<file path="src/rtl/im_arbiter_if.sv">
// ---------------------------------------------------------------------------
// im_arbiter_if
//
// Purpose : bundles the fetch port, the loader port and the instruction-memory
//           port of the instruction-memory arbiter into one interface.
//
// Modports
//   master : requester / memory side. Drives the requests, addresses, loader
//            write data and the memory read data. Observes grants, completions
//            and the memory address / write controls.
//   slave  : the arbiter itself (im_arbiter). Mirror image of master.
//
// Signals
//   f_req    1   fetch read request, held until f_gnt
//   f_addr   10  fetch word address
//   f_gnt    1   fetch request accepted this cycle
//   f_rvalid 1   fetch completion pulse
//   f_rdata  32  fetch read data (registered)
//   l_req    1   loader request, held until l_gnt
//   l_we     1   loader access type (1 write, 0 read)
//   l_addr   10  loader word address
//   l_wdata  32  loader write data
//   l_gnt    1   loader request accepted this cycle
//   l_rvalid 1   loader completion pulse (reads and writes)
//   l_rdata  32  loader read data, or the data written (registered)
//   im_addr  10  word address to the instruction memory
//   im_we    1   instruction-memory write enable
//   im_wdata 32  instruction-memory write data
//   im_rdata 32  combinational read data from the instruction memory
// ---------------------------------------------------------------------------
interface im_arbiter_if;
  logic        f_req;
  logic [9:0]  f_addr;
  logic        f_gnt;
  logic        f_rvalid;
  logic [31:0] f_rdata;

  logic        l_req;
  logic        l_we;
  logic [9:0]  l_addr;
  logic [31:0] l_wdata;
  logic        l_gnt;
  logic        l_rvalid;
  logic [31:0] l_rdata;

  logic [9:0]  im_addr;
  logic        im_we;
  logic [31:0] im_wdata;
  logic [31:0] im_rdata;

  modport master (
    output f_req, f_addr,
    output l_req, l_we, l_addr, l_wdata,
    output im_rdata,
    input  f_gnt, f_rvalid, f_rdata,
    input  l_gnt, l_rvalid, l_rdata,
    input  im_addr, im_we, im_wdata
  );

  modport slave (
    input  f_req, f_addr,
    input  l_req, l_we, l_addr, l_wdata,
    input  im_rdata,
    output f_gnt, f_rvalid, f_rdata,
    output l_gnt, l_rvalid, l_rdata,
    output im_addr, im_we, im_wdata
  );
endinterface

</file>
<file path="src/rtl/im_arbiter.sv">
// ---------------------------------------------------------------------------
// im_arbiter
//
// Purpose : shares one single-port instruction memory between a fetch port
//           (read only) and a loader port (read/write). One access is granted
//           per cycle; the grant is combinational, the memory read data (or
//           the loader write data) is captured at the end of the grant cycle
//           and reported with a one-cycle rvalid pulse in the next cycle.
//
// Ports
//   clk    in  sole clock, rising edge
//   rst_n  in  asynchronous active-low reset
//   bus    slave modport of im_arbiter_if (fetch, loader and memory ports)
//
// Configuration
//   IM_ARB_RR_EN  defined   : contention resolved round-robin; the port not
//                             granted most recently wins. The last-grant
//                             pointer resets to "fetch", so the first
//                             contention goes to the loader.
//                 undefined : the loader always wins contention; no pointer.
// ---------------------------------------------------------------------------
module im_arbiter (
  input  logic         clk,
  input  logic         rst_n,
  im_arbiter_if.slave  bus
);

  // Winner before reset gating, and the gated grants actually issued.
  logic w_l_win;
  logic w_f_win;
  logic w_l_gnt;
  logic w_f_gnt;

  // Completion registers.
  logic        r_f_rvalid;
  logic [31:0] r_f_rdata;
  logic        r_l_rvalid;
  logic [31:0] r_l_rdata;

`ifdef IM_ARB_RR_EN
  // 1: the loader was granted most recently; 0: the fetch port was.
  logic r_last_l;
`endif

  // Arbitration decision between the two requesters.
  always_comb begin
    w_l_win = 1'b0;
    w_f_win = 1'b0;
`ifdef IM_ARB_RR_EN
    if (bus.l_req && bus.f_req) begin
      // Contention: the port that did not win last time goes now.
      w_l_win = ~r_last_l;
      w_f_win = r_last_l;
    end else begin
      w_l_win = bus.l_req;
      w_f_win = bus.f_req;
    end
`else
    if (bus.l_req) begin
      w_l_win = 1'b1;
      w_f_win = 1'b0;
    end else begin
      w_l_win = 1'b0;
      w_f_win = bus.f_req;
    end
`endif
  end

  // No grant may be issued while reset is asserted; gating here also keeps
  // im_we low and lets im_addr fall back to the fetch address.
  assign w_l_gnt = w_l_win & rst_n;
  assign w_f_gnt = w_f_win & rst_n;

  assign bus.l_gnt    = w_l_gnt;
  assign bus.f_gnt    = w_f_gnt;
  assign bus.im_addr  = w_l_gnt ? bus.l_addr : bus.f_addr;
  assign bus.im_we    = w_l_gnt & bus.l_we;
  assign bus.im_wdata = bus.l_wdata;

  // Capture completion data at the end of each grant cycle; rdata holds
  // until that port's next completion. Async reset cancels a pending pulse.
  always_ff @(posedge clk or negedge rst_n) begin
    if (!rst_n) begin
      r_f_rvalid <= 1'b0;
      r_f_rdata  <= 32'h0000_0000;
      r_l_rvalid <= 1'b0;
      r_l_rdata  <= 32'h0000_0000;
    end else begin
      r_f_rvalid <= w_f_gnt;
      r_l_rvalid <= w_l_gnt;
      if (w_f_gnt) begin
        r_f_rdata <= bus.im_rdata;
      end else begin
        r_f_rdata <= r_f_rdata;
      end
      if (w_l_gnt) begin
        // A write reports back the word it stored.
        r_l_rdata <= bus.l_we ? bus.l_wdata : bus.im_rdata;
      end else begin
        r_l_rdata <= r_l_rdata;
      end
    end
  end

`ifdef IM_ARB_RR_EN
  // Track which port was granted most recently (updated on every grant).
  always_ff @(posedge clk or negedge rst_n) begin
    if (!rst_n) begin
      r_last_l <= 1'b0;
    end else if (w_l_gnt) begin
      r_last_l <= 1'b1;
    end else if (w_f_gnt) begin
      r_last_l <= 1'b0;
    end else begin
      r_last_l <= r_last_l;
    end
  end
`endif

  assign bus.f_rvalid = r_f_rvalid;
  assign bus.f_rdata  = r_f_rdata;
  assign bus.l_rvalid = r_l_rvalid;
  assign bus.l_rdata  = r_l_rdata;

endmodule

</file>
<file path="src/flat_wrapper.sv">
// flat-port wrapper written by rule: the top's interface ports become plain ports
module im_arbiter_flat 
  (clk, rst_n, bus_f_req, bus_f_addr, bus_l_req, bus_l_we, bus_l_addr, bus_l_wdata, bus_im_rdata, bus_f_gnt, bus_f_rvalid, bus_f_rdata, bus_l_gnt, bus_l_rvalid, bus_l_rdata, bus_im_addr, bus_im_we, bus_im_wdata);
  im_arbiter_if bus_i ();
  input  logic clk;
  input  logic rst_n;
  input wire logic [$bits(bus_i.f_req)-1:0] bus_f_req;
  input wire logic [$bits(bus_i.f_addr)-1:0] bus_f_addr;
  input wire logic [$bits(bus_i.l_req)-1:0] bus_l_req;
  input wire logic [$bits(bus_i.l_we)-1:0] bus_l_we;
  input wire logic [$bits(bus_i.l_addr)-1:0] bus_l_addr;
  input wire logic [$bits(bus_i.l_wdata)-1:0] bus_l_wdata;
  input wire logic [$bits(bus_i.im_rdata)-1:0] bus_im_rdata;
  output wire logic [$bits(bus_i.f_gnt)-1:0] bus_f_gnt;
  output wire logic [$bits(bus_i.f_rvalid)-1:0] bus_f_rvalid;
  output wire logic [$bits(bus_i.f_rdata)-1:0] bus_f_rdata;
  output wire logic [$bits(bus_i.l_gnt)-1:0] bus_l_gnt;
  output wire logic [$bits(bus_i.l_rvalid)-1:0] bus_l_rvalid;
  output wire logic [$bits(bus_i.l_rdata)-1:0] bus_l_rdata;
  output wire logic [$bits(bus_i.im_addr)-1:0] bus_im_addr;
  output wire logic [$bits(bus_i.im_we)-1:0] bus_im_we;
  output wire logic [$bits(bus_i.im_wdata)-1:0] bus_im_wdata;
  assign bus_i.f_req = bus_f_req;
  assign bus_i.f_addr = bus_f_addr;
  assign bus_i.l_req = bus_l_req;
  assign bus_i.l_we = bus_l_we;
  assign bus_i.l_addr = bus_l_addr;
  assign bus_i.l_wdata = bus_l_wdata;
  assign bus_i.im_rdata = bus_im_rdata;
  assign bus_f_gnt = bus_i.f_gnt;
  assign bus_f_rvalid = bus_i.f_rvalid;
  assign bus_f_rdata = bus_i.f_rdata;
  assign bus_l_gnt = bus_i.l_gnt;
  assign bus_l_rvalid = bus_i.l_rvalid;
  assign bus_l_rdata = bus_i.l_rdata;
  assign bus_im_addr = bus_i.im_addr;
  assign bus_im_we = bus_i.im_we;
  assign bus_im_wdata = bus_i.im_wdata;
  im_arbiter u_core (.clk(clk), .rst_n(rst_n), .bus(bus_i));
endmodule
</file>
<file path="config.mk">
export PLATFORM = asap7
export DESIGN_NAME = im_arbiter_flat
export DESIGN_NICKNAME = d
export VERILOG_FILES = /design/src/rtl/im_arbiter_if.sv /design/src/rtl/im_arbiter.sv /design/src/flat_wrapper.sv
export SDC_FILE = /design/constraint.sdc
export NUM_CORES = 1
export LEC_CHECK = 0
export BUFFER_PORTS_ARGS = -buffer_cell BUFx2_ASAP7_75t_R
export CORE_MARGIN = 1.5
export CORE_UTILIZATION = 40
export CORNER = BC
export DETAILED_ROUTE_END_ITERATION = 8
export HOLD_SLACK_MARGIN = 6.0
export PLACE_DENSITY = 0.78
export SKIP_CTS_REPAIR_TIMING = 1
export SYNTH_ARGS = -nofsm -noshare
export SYNTH_HDL_FRONTEND = slang
export SYNTH_SLANG_ARGS = --single-unit
</file>
<file path="constraint.sdc">
# times in ps, capacitances in fF
create_clock -name clk -period 150 [get_ports clk]
set_input_delay 22.5 -clock clk [delete_from_list [all_inputs] [get_ports clk]]
set_output_delay 22.5 -clock clk [all_outputs]
set_load 1 [all_outputs]
</file>
<file path="asap7_excerpts/config.mk">
# From asap7/config.mk (excerpt)
# A value set with ?= is a default, which the design's own settings replace.
export DONT_USE_CELLS          = *x1p*_ASAP7* *xp*_ASAP7*
export DONT_USE_CELLS          += SDF* ICG*
export IO_PLACER_H             ?= M4
export IO_PLACER_V             ?= M5
export PLACE_DENSITY ?= 0.60
export MIN_ROUTING_LAYER       ?= M2
export MIN_CLK_ROUTING_LAYER   ?= M4
export MAX_ROUTING_LAYER       ?= M7
</file>
<file path="asap7_excerpts/tech.lef">
# From asap7/lef/asap7_tech_1x_201209.lef (excerpt)
LAYER M1
  TYPE ROUTING ;
  DIRECTION VERTICAL ;
  PITCH 0.036 ;
  WIDTH 0.018 ;
END M1
LAYER M2
  TYPE ROUTING ;
  DIRECTION HORIZONTAL ;
  WIDTH 0.018 ;
  PITCH 0.045 0.036 ;
END M2
LAYER M3
  TYPE ROUTING ;
  DIRECTION VERTICAL ;
  PITCH 0.036 ;
  WIDTH 0.018 ;
END M3
LAYER M4
  TYPE ROUTING ;
  DIRECTION HORIZONTAL ;
  PITCH 0.048 ;
  WIDTH 0.024 ;
END M4
LAYER M5
  TYPE ROUTING ;
  DIRECTION VERTICAL ;
  PITCH 0.048 ;
  WIDTH 0.024 ;
END M5
LAYER M6
  TYPE ROUTING ;
  DIRECTION HORIZONTAL ;
  PITCH 0.064 ;
  WIDTH 0.032 ;
END M6
LAYER M7
  TYPE ROUTING ;
  DIRECTION VERTICAL ;
  PITCH 0.064 ;
  WIDTH 0.032 ;
  TYPE ROUTING ;
  DIRECTION VERTICAL ;
END M7
# From asap7/lef/asap7sc7p5t_28_R_1x_220121a.lef (excerpt)
SITE asap7sc7p5t
  CLASS CORE ;
  SIZE 0.054 BY 0.270 ;
END asap7sc7p5t
</file>
<file path="asap7_excerpts/setRC.tcl">
# From asap7/setRC.tcl (excerpt)
# kohm/um and fF/um, for estimates until the routed wires are extracted.
set_layer_rc -layer M2 -resistance 4.62311E-02 -capacitance 1.84542E-01
set_layer_rc -layer M3 -resistance 3.63251E-02 -capacitance 1.53955E-01
set_layer_rc -layer M4 -resistance 2.03083E-02 -capacitance 1.89434E-01
set_layer_rc -layer M5 -resistance 1.93005E-02 -capacitance 1.71593E-01
set_layer_rc -layer M6 -resistance 1.18619E-02 -capacitance 1.76146E-01
set_layer_rc -layer M7 -resistance 1.25311E-02 -capacitance 1.47030E-01
set_wire_rc -signal -resistance 3.23151E-02 -capacitance 1.73323E-01
set_wire_rc -clock -resistance 5.13971E-02 -capacitance 1.44549E-01
</file>
<file path="asap7_excerpts/cells.lib">
/* Parts of the Liberty data used for synthesis and timing (excerpt, values as in the source). It
   holds, for a selection of cell families, the type with the most total area after synthesis. Some
   cells of the worst setup path after layout are included. Some of that path's arcs have their
   delay table, with only the index points near the path's slews and loads. Where several tables fit
   an arc's edges, the slowest sets its delay; tables that set no delay on this path are left out.
   Units and nominal conditions, the same in each file, are given once. Everything else is left out.
   */
/* asap7/lib/NLDM/asap7sc7p5t_AO_RVT_FF_nldm_211120.lib.gz */
library (asap7sc7p5t_AO_RVT_FF_nldm_211120) {
  delay_model : table_lookup;
  capacitive_load_unit (1,ff);
  leakage_power_unit : "1pW";
  time_unit : "1ps";
  voltage_unit : "1V";
  nom_temperature : 0;
  nom_voltage : 0.77;
  operating_conditions (PVT_0P77V_0C) {
    process : 1;
    temperature : 0;
    voltage : 0.77;
  }
  lu_table_template (delay_template_7x7_x1) {
    variable_1 : input_net_transition;
    variable_2 : total_output_net_capacitance;
  }
  cell (AO21x1_ASAP7_75t_R) {
    area : 0.08748;
    pin (Y) {
      direction : output;
      function : "(A1 * A2) + (B)";
      timing () {
        related_pin : "B";
        timing_sense : positive_unate;
        timing_type : combinational;
        when : "(!A1 * A2)";
        cell_rise (delay_template_7x7_x1) {
          index_1 ("5, 10");
          index_2 ("0.72, 1.44");
          values ( \
            "10.343, 12.4777", \
            "11.8318, 13.9384" \
          );
        }
      }
    }
    pin (A1) {
      direction : input;
      capacitance : 0.620008;
    }
    pin (A2) {
      direction : input;
      capacitance : 0.634173;
    }
    pin (B) {
      direction : input;
      capacitance : 0.634463;
    }
  }
}
/* asap7/lib/NLDM/asap7sc7p5t_INVBUF_RVT_FF_nldm_220122.lib.gz */
library (asap7sc7p5t_INVBUF_RVT_FF_nldm_211120) {
  lu_table_template (delay_template_7x7_x1) {
    variable_1 : input_net_transition;
    variable_2 : total_output_net_capacitance;
  }
  cell (BUFx2_ASAP7_75t_R) {
    area : 0.0729;
    leakage_power () {
      value : 86.9786;
    }
    pin (Y) {
      direction : output;
      function : "A";
      timing () {
        related_pin : "A";
        timing_sense : positive_unate;
        timing_type : combinational;
        cell_rise (delay_template_7x7_x1) {
          index_1 ("5, 10, 20, 40");
          index_2 ("1.44, 2.88, 5.76");
          values ( \
            "12.833, 15.1458, 19.2469", \
            "14.375, 16.6819, 20.7855", \
            "17.1077, 19.4002, 23.4934", \
            "20.8177, 23.184, 27.2907" \
          );
        }
      }
    }
    pin (A) {
      direction : input;
      capacitance : 0.577042;
    }
  }
  cell (BUFx3_ASAP7_75t_R) {
    area : 0.08748;
    pin (Y) {
      direction : output;
      function : "A";
      timing () {
        related_pin : "A";
        timing_sense : positive_unate;
        timing_type : combinational;
        cell_rise (delay_template_7x7_x1) {
          index_1 ("5, 10, 20");
          index_2 ("5.76, 11.52, 23.04");
          values ( \
            "16.1685, 21.4832, 31.7658", \
            "17.6644, 22.9715, 33.2555", \
            "20.3944, 25.6585, 35.9459" \
          );
        }
      }
    }
    pin (A) {
      direction : input;
      capacitance : 0.693513;
    }
  }
  cell (INVx1_ASAP7_75t_R) {
    area : 0.04374;
    leakage_power () {
      value : 32.6162;
    }
    pin (Y) {
      direction : output;
      function : "!A";
    }
    pin (A) {
      direction : input;
      capacitance : 0.683716;
    }
  }
}
/* asap7/lib/NLDM/asap7sc7p5t_SIMPLE_RVT_FF_nldm_211120.lib.gz */
library (asap7sc7p5t_SIMPLE_RVT_FF_nldm_250407) {
  lu_table_template (delay_template_7x7) {
    variable_1 : input_net_transition;
    variable_2 : total_output_net_capacitance;
  }
  cell (AND3x1_ASAP7_75t_R) {
    area : 0.08748;
    pin (Y) {
      direction : output;
      function : "(A * B * C)";
      timing () {
        related_pin : "B";
        timing_sense : positive_unate;
        timing_type : combinational;
        cell_rise (delay_template_7x7) {
          index_1 ("10, 20, 40");
          index_2 ("0.72, 1.44, 2.88");
          values ( \
            "17.7186, 20.3156, 24.7689", \
            "19.5793, 22.1907, 26.653", \
            "22.2795, 24.9614, 29.5257" \
          );
        }
      }
    }
    pin (A) {
      direction : input;
      capacitance : 0.653322;
    }
    pin (B) {
      direction : input;
      capacitance : 0.612447;
    }
    pin (C) {
      direction : input;
      capacitance : 0.645417;
    }
  }
}
/* asap7/lib/NLDM/asap7sc7p5t_SEQ_RVT_FF_nldm_220123.lib */
library (asap7sc7p5t_SEQ_RVT_FF_nldm_220123) {
  cell (DFFASRHQNx1_ASAP7_75t_R) {
    area : 0.37908;
    leakage_power () {
      value : 190.671;
    }
    pin (QN) {
      direction : output;
      function : "IQN";
    }
    pin (CLK) {
      direction : input;
      capacitance : 0.503152;
    }
    pin (D) {
      direction : input;
      capacitance : 0.623429;
    }
    pin (RESETN) {
      direction : input;
      capacitance : 0.802909;
    }
    pin (SETN) {
      direction : input;
      capacitance : 1.16446;
    }
    ff (IQN,IQNN) {
      clear : "!SETN";
      clocked_on : "CLK";
      next_state : "!D";
      preset : "!RESETN";
    }
  }
}
</file>
* Use of the excerpt's cells after synthesis *
instances and area
  library cell                   count  area of all instances (um2)
  DFFASRHQNx1                    66     25.019
  INVx1                          100    4.374
  BUFx2                          56     4.082
  AO21x1                         42     3.674
  AND3x1                         11     0.962
  BUFx3                          2      0.175
  types not in the excerpt (10)  135    14.347
  total                          412    52.634

* Worst setup path after layout, arc by arc *
With extracted wires. A load is pins plus wire; the timer also models wire resistance, so a delay can differ from the table's value at that load.

start of the path
  path type = input-to-output
  input arrival = 22.5 ps

arcs
  library cell  arc     transitions   wire delay to the input (ps)  input transition (ps)  load capacitance (fF)  cell delay (ps)
  BUFx2         A -> Y  rise -> rise  0.1                           0.2                    3.13                   13.9
  BUFx2         A -> Y  rise -> rise  0.2                           12.7                   2.10                   16.1
  BUFx3         A -> Y  rise -> rise  0.1                           9.6                    7.75                   19.1
  AND3x1        B -> Y  rise -> rise  0.7                           19.4                   0.72                   19.5
  AO21x1        B -> Y  rise -> rise  0.0                           9.2                    0.94                   12.2
  BUFx2         A -> Y  rise -> rise  0.1                           9.4                    1.47                   14.2

end of the path
  arrival time = 118.9 ps
  required time = 127.5 ps
  slack = 8.6 ps

==> parameters.txt <==
Parameter                              Value

Floorplanning
  Initial Utilization ... 40.54%
  Die extent in x ... between 10 and 15 um
  DIE AREA ... 209.4 sq um
  Std-Cell Core Area ... 129.8 sq um
  Number of placed I/O pins ... 200
  Die Y ... between 10 and 15 um
  Std cell rows ... 42

Final layout
  Share of layout cells above drive strength 1 ... between 40% and 50%
  Final net count ... ~810
  Number of antenna cells inserted ... 0
  Area delta synth->final ... 46.92%
  Filler-free cell count of the finished design ... 805

STA
  Highest achievable clock rate ... between 7000 and 8000 MHz
  TNS Setup ... 0 ps
  Worst slew pin tran ... roughly 64 ps
  Period minus WS final ... about 140 ps
  Hold Fails Final Rpt ... 0
  Portion of the clock cycle consumed by the worst path in the final layout ... between 90% and 100%
  Number of max-slew violations in the final report ... 0
  Worst Skew ... 0 ps
  Worst relative slew slack ... between 80% and 90%
  # setup viols final ... 0
  Unrepaired setup endpoints after global routing ... no

Detailed routing
  Via count ... 4906
  First-iteration detailed-routing DRC count ... 76
  Sum of routed wire length over all layers ... ~1.5 mm
  Post-detailed-route count of antenna-violating nets ... 0
  DRC violations left ... 0
  Routed len/inst ... 1.914 um
  Pre-antenna DRT Iters ... 4
  Post-DR vias/cell ... approximately 6.1

Global route
  Overflow left after global routing ... 0
  Routing layer with the top usage in global route ... M2
  Via count of the first global-routing pass ... about 4500
  Total global-route track usage ... approximately 8.3%
  Largest net degree at the start of global routing ... 36
  Global Route M3 Usage ... about 16%
  Fraction of M2 tracks used by global routing ... 16.63%
  Wire length of the first global-routing pass ... 2.242 mm
  M4 track demand over resource ... between 4 and 5%

Synth
  Cells after Synth ... 412
  Register bit total from synthesis ... 66
  Avg Cell Area, Syn ... around 0.13 sq um
  Cell type with the highest aggregate area in the netlist ... DFFASRHQNx1_ASAP7_75t_R
  Sequential cell area fraction in the yosys report ... 47.53%
  Area share of the largest cell type after synthesis ... 47.53%
  Synth area leaders ... DFFASRHQNx1_ASAP7_75t_R, INVx1_ASAP7_75t_R, BUFx2_ASAP7_75t_R
  Post-synthesis cell area ... between 50 and 60 sq um
  Library cells used by synthesis ... 16
  Total of warnings raised by yosys ... 1

Worst setup path
  Setup CP Type ... in2out
  Crit path from ... rst_n
  Slack of the worst reg-to-reg path ... just over 70 ps
  Depth of the worst register-to-register path ... 2
  Startpoint of the lowest-slack register-to-register path ... u_core.bus.f_rdata[7]
  Worst flop-to-flop path endpoint ... u_core.bus.f_rdata[7]
  Endpoint of the worst setup timing path ... bus_im_addr[7]
  Arrival time at the worst endpoint ... between 100 and 150 ps
  Max FO, Critical Path ... 11
  Endpoint required time on the critical path ... between 100 and 150 ps
  Startpoint Class ... input pin
  Kind of end point of the critical path ... primary output

Clock network
  Clock insertion delay at the later pin of the skew report ... roughly 45 ps
  Clock root buffer master ... BUFx4_ASAP7_75t_R
  Clock Sinks ... 66
  Number of buffers on the longest clock path ... 2
  Clock tree from TritonCTS ... done
  Total number of H-tree levels ... 3
  Clock slew seen by the registers of the worst setup and hold paths ... between 15 and 20 ps
  Inserted Clock Buffers ... 9

Outcome
  Result of the run ... completed

Placed design
  Placer's final routability congestion estimate ... 0.5572
  Placed cell count ... 724
  Port bufs ... 199
  HPWL after detailed placement ... 1.221 mm

Pwr
  Peak VDD IR ... between 8000 and 9000 uV
  Leakage ... roughly 38 nW
  Power per Cell Area ... 24390 nW/um^2

Flow run
  Max_cap viols ... 0

Min path
  Path class of the lowest-slack min-delay path ... in2reg
==> critical path, stage by stage <==
cell and delay (ps):
BUFx2_ASAP7_75t_R 14, BUFx2_ASAP7_75t_R 16, BUFx3_ASAP7_75t_R 19, AND3x1_ASAP7_75t_R 19
AO21x1_ASAP7_75t_R 12, BUFx2_ASAP7_75t_R 14
==> placed cells by master, fill, tap and decap left out <==
| cell type | synthesis | routed |
|---|---|---|
| NAND2x2_ASAP7_75t_R | 1 | 1 |
| AOI21x1_ASAP7_75t_R | 32 | 32 |
| BUFx8_ASAP7_75t_R | 0 | 1 |
| OA211x2_ASAP7_75t_R | 32 | 32 |
| NAND3x1_ASAP7_75t_R | 1 | 1 |
| BUFx12_ASAP7_75t_R | 0 | 4 |
| DFFASRHQNx1_ASAP7_75t_R | 66 | 66 |
| AO21x1_ASAP7_75t_R | 42 | 42 |
| INVx2_ASAP7_75t_R | 1 | 1 |
| BUFx2_ASAP7_75t_R | 56 | 266 |
| NAND2x1_ASAP7_75t_R | 32 | 32 |
| BUFx6f_ASAP7_75t_R | 2 | 8 |
| BUFx3_ASAP7_75t_R | 2 | 17 |
| TIEHIx1_ASAP7_75t_R | 1 | 66 |
| INVx1_ASAP7_75t_R | 100 | 100 |
| AND3x1_ASAP7_75t_R | 11 | 11 |
| BUFx4_ASAP7_75t_R | 0 | 9 |
| AND4x1_ASAP7_75t_R | 32 | 32 |
==> registers in the layout, summed over array words and instances (netlist names) <==
signal               flops
u_core.bus.f_rvalid      1
u_core.bus.l_rdata      32
u_core.bus.l_rvalid      1
u_core.bus.f_rdata      32
==> worst min-delay path by stage <==
stage | start | end | slack, ps | depth (start not counted)
4_1_cts | rst_n | u_core.bus.l_rdata[26] | -17 | 2
3_5_place_dp | rst_n | u_core.bus.l_rdata[26] | 34 | 2
2_1_floorplan | rst_n | u_core.bus.f_rdata[0] | 6 | 0
5_1_grt | bus_im_rdata[27] | u_core.bus.f_rdata[27] | 7 | 4
6_report | bus_f_req | u_core.bus.f_rvalid | 9 | 3
3_3_place_gp | rst_n | u_core.bus.l_rdata[26] | 33 | 2
==> where the power goes <==
part	leakage [nW]	total, mW	internal (mW)	switching, mW
registers	7.77	0.735	0.679	0.0561
logic	28.2	0.574	0.298	0.277
clock network	1.75	0.577	0.351	0.226
total	37.7	1.89	1.33	0.559
==> per-stage QoR <==
step | power, mW | util (%) | hold WS [ps] | area, sq um | setup slack, ps
after global placement | 1.277 | 54.25 | 33.36 | 70.42 | 16.65
after detailed placement | 1.286 | 54.25 | 33.53 | 70.42 | 15.47
after global routing | 1.945 | 59.57 | 6.826 | 77.33 | 3.048
final | 1.886 | 59.57 | 8.894 | 77.33 | 8.642
after floorplan | 1.033 | - | 5.597 | 55.48 | 21.75
after CTS | 1.853 | 55.81 | -17.17 | 72.45 | 8.474
==> synthesized netlist by cell type (all sizes together) <==
cell,n
AND3,11
AND4,32
AO21,42
AOI21,32
BUF,61
DFFASRHQN,66
INV,101
NAND2,33
NAND3,1
OA211,32
TIEHI,1
==> kinds of logic (layout without fill, tap and decap cells) <==
kind of cell    Yosys count  after routing  synth area share, %
other cells               1             66              0.08310
simple gates             77             77                13.93
compound gates          106            106                21.16
flops                    66             66                47.53
buf+inv                 162            406                17.29
==> routing by layer <==
layer  routed length, um  up-vias
M6                     0        0
M2                   492     2542
M1                     -     1834
M3                   729      405
M4                   201      125
M5                   118        0
M7                     0        -
==> layout make-up <==
cell class	instances	area [sq um]
Clock buffer	14	2.027
Fill cell	647	52.49
Inverter	101	4.432
Multi-Input combinational cell	183	18.47
Sequential cell	66	25.02
Tap cell	84	2.449
Tie cell	66	2.887
Timing Repair Buffer	291	22.05
(Power assumes the default switching activity.)
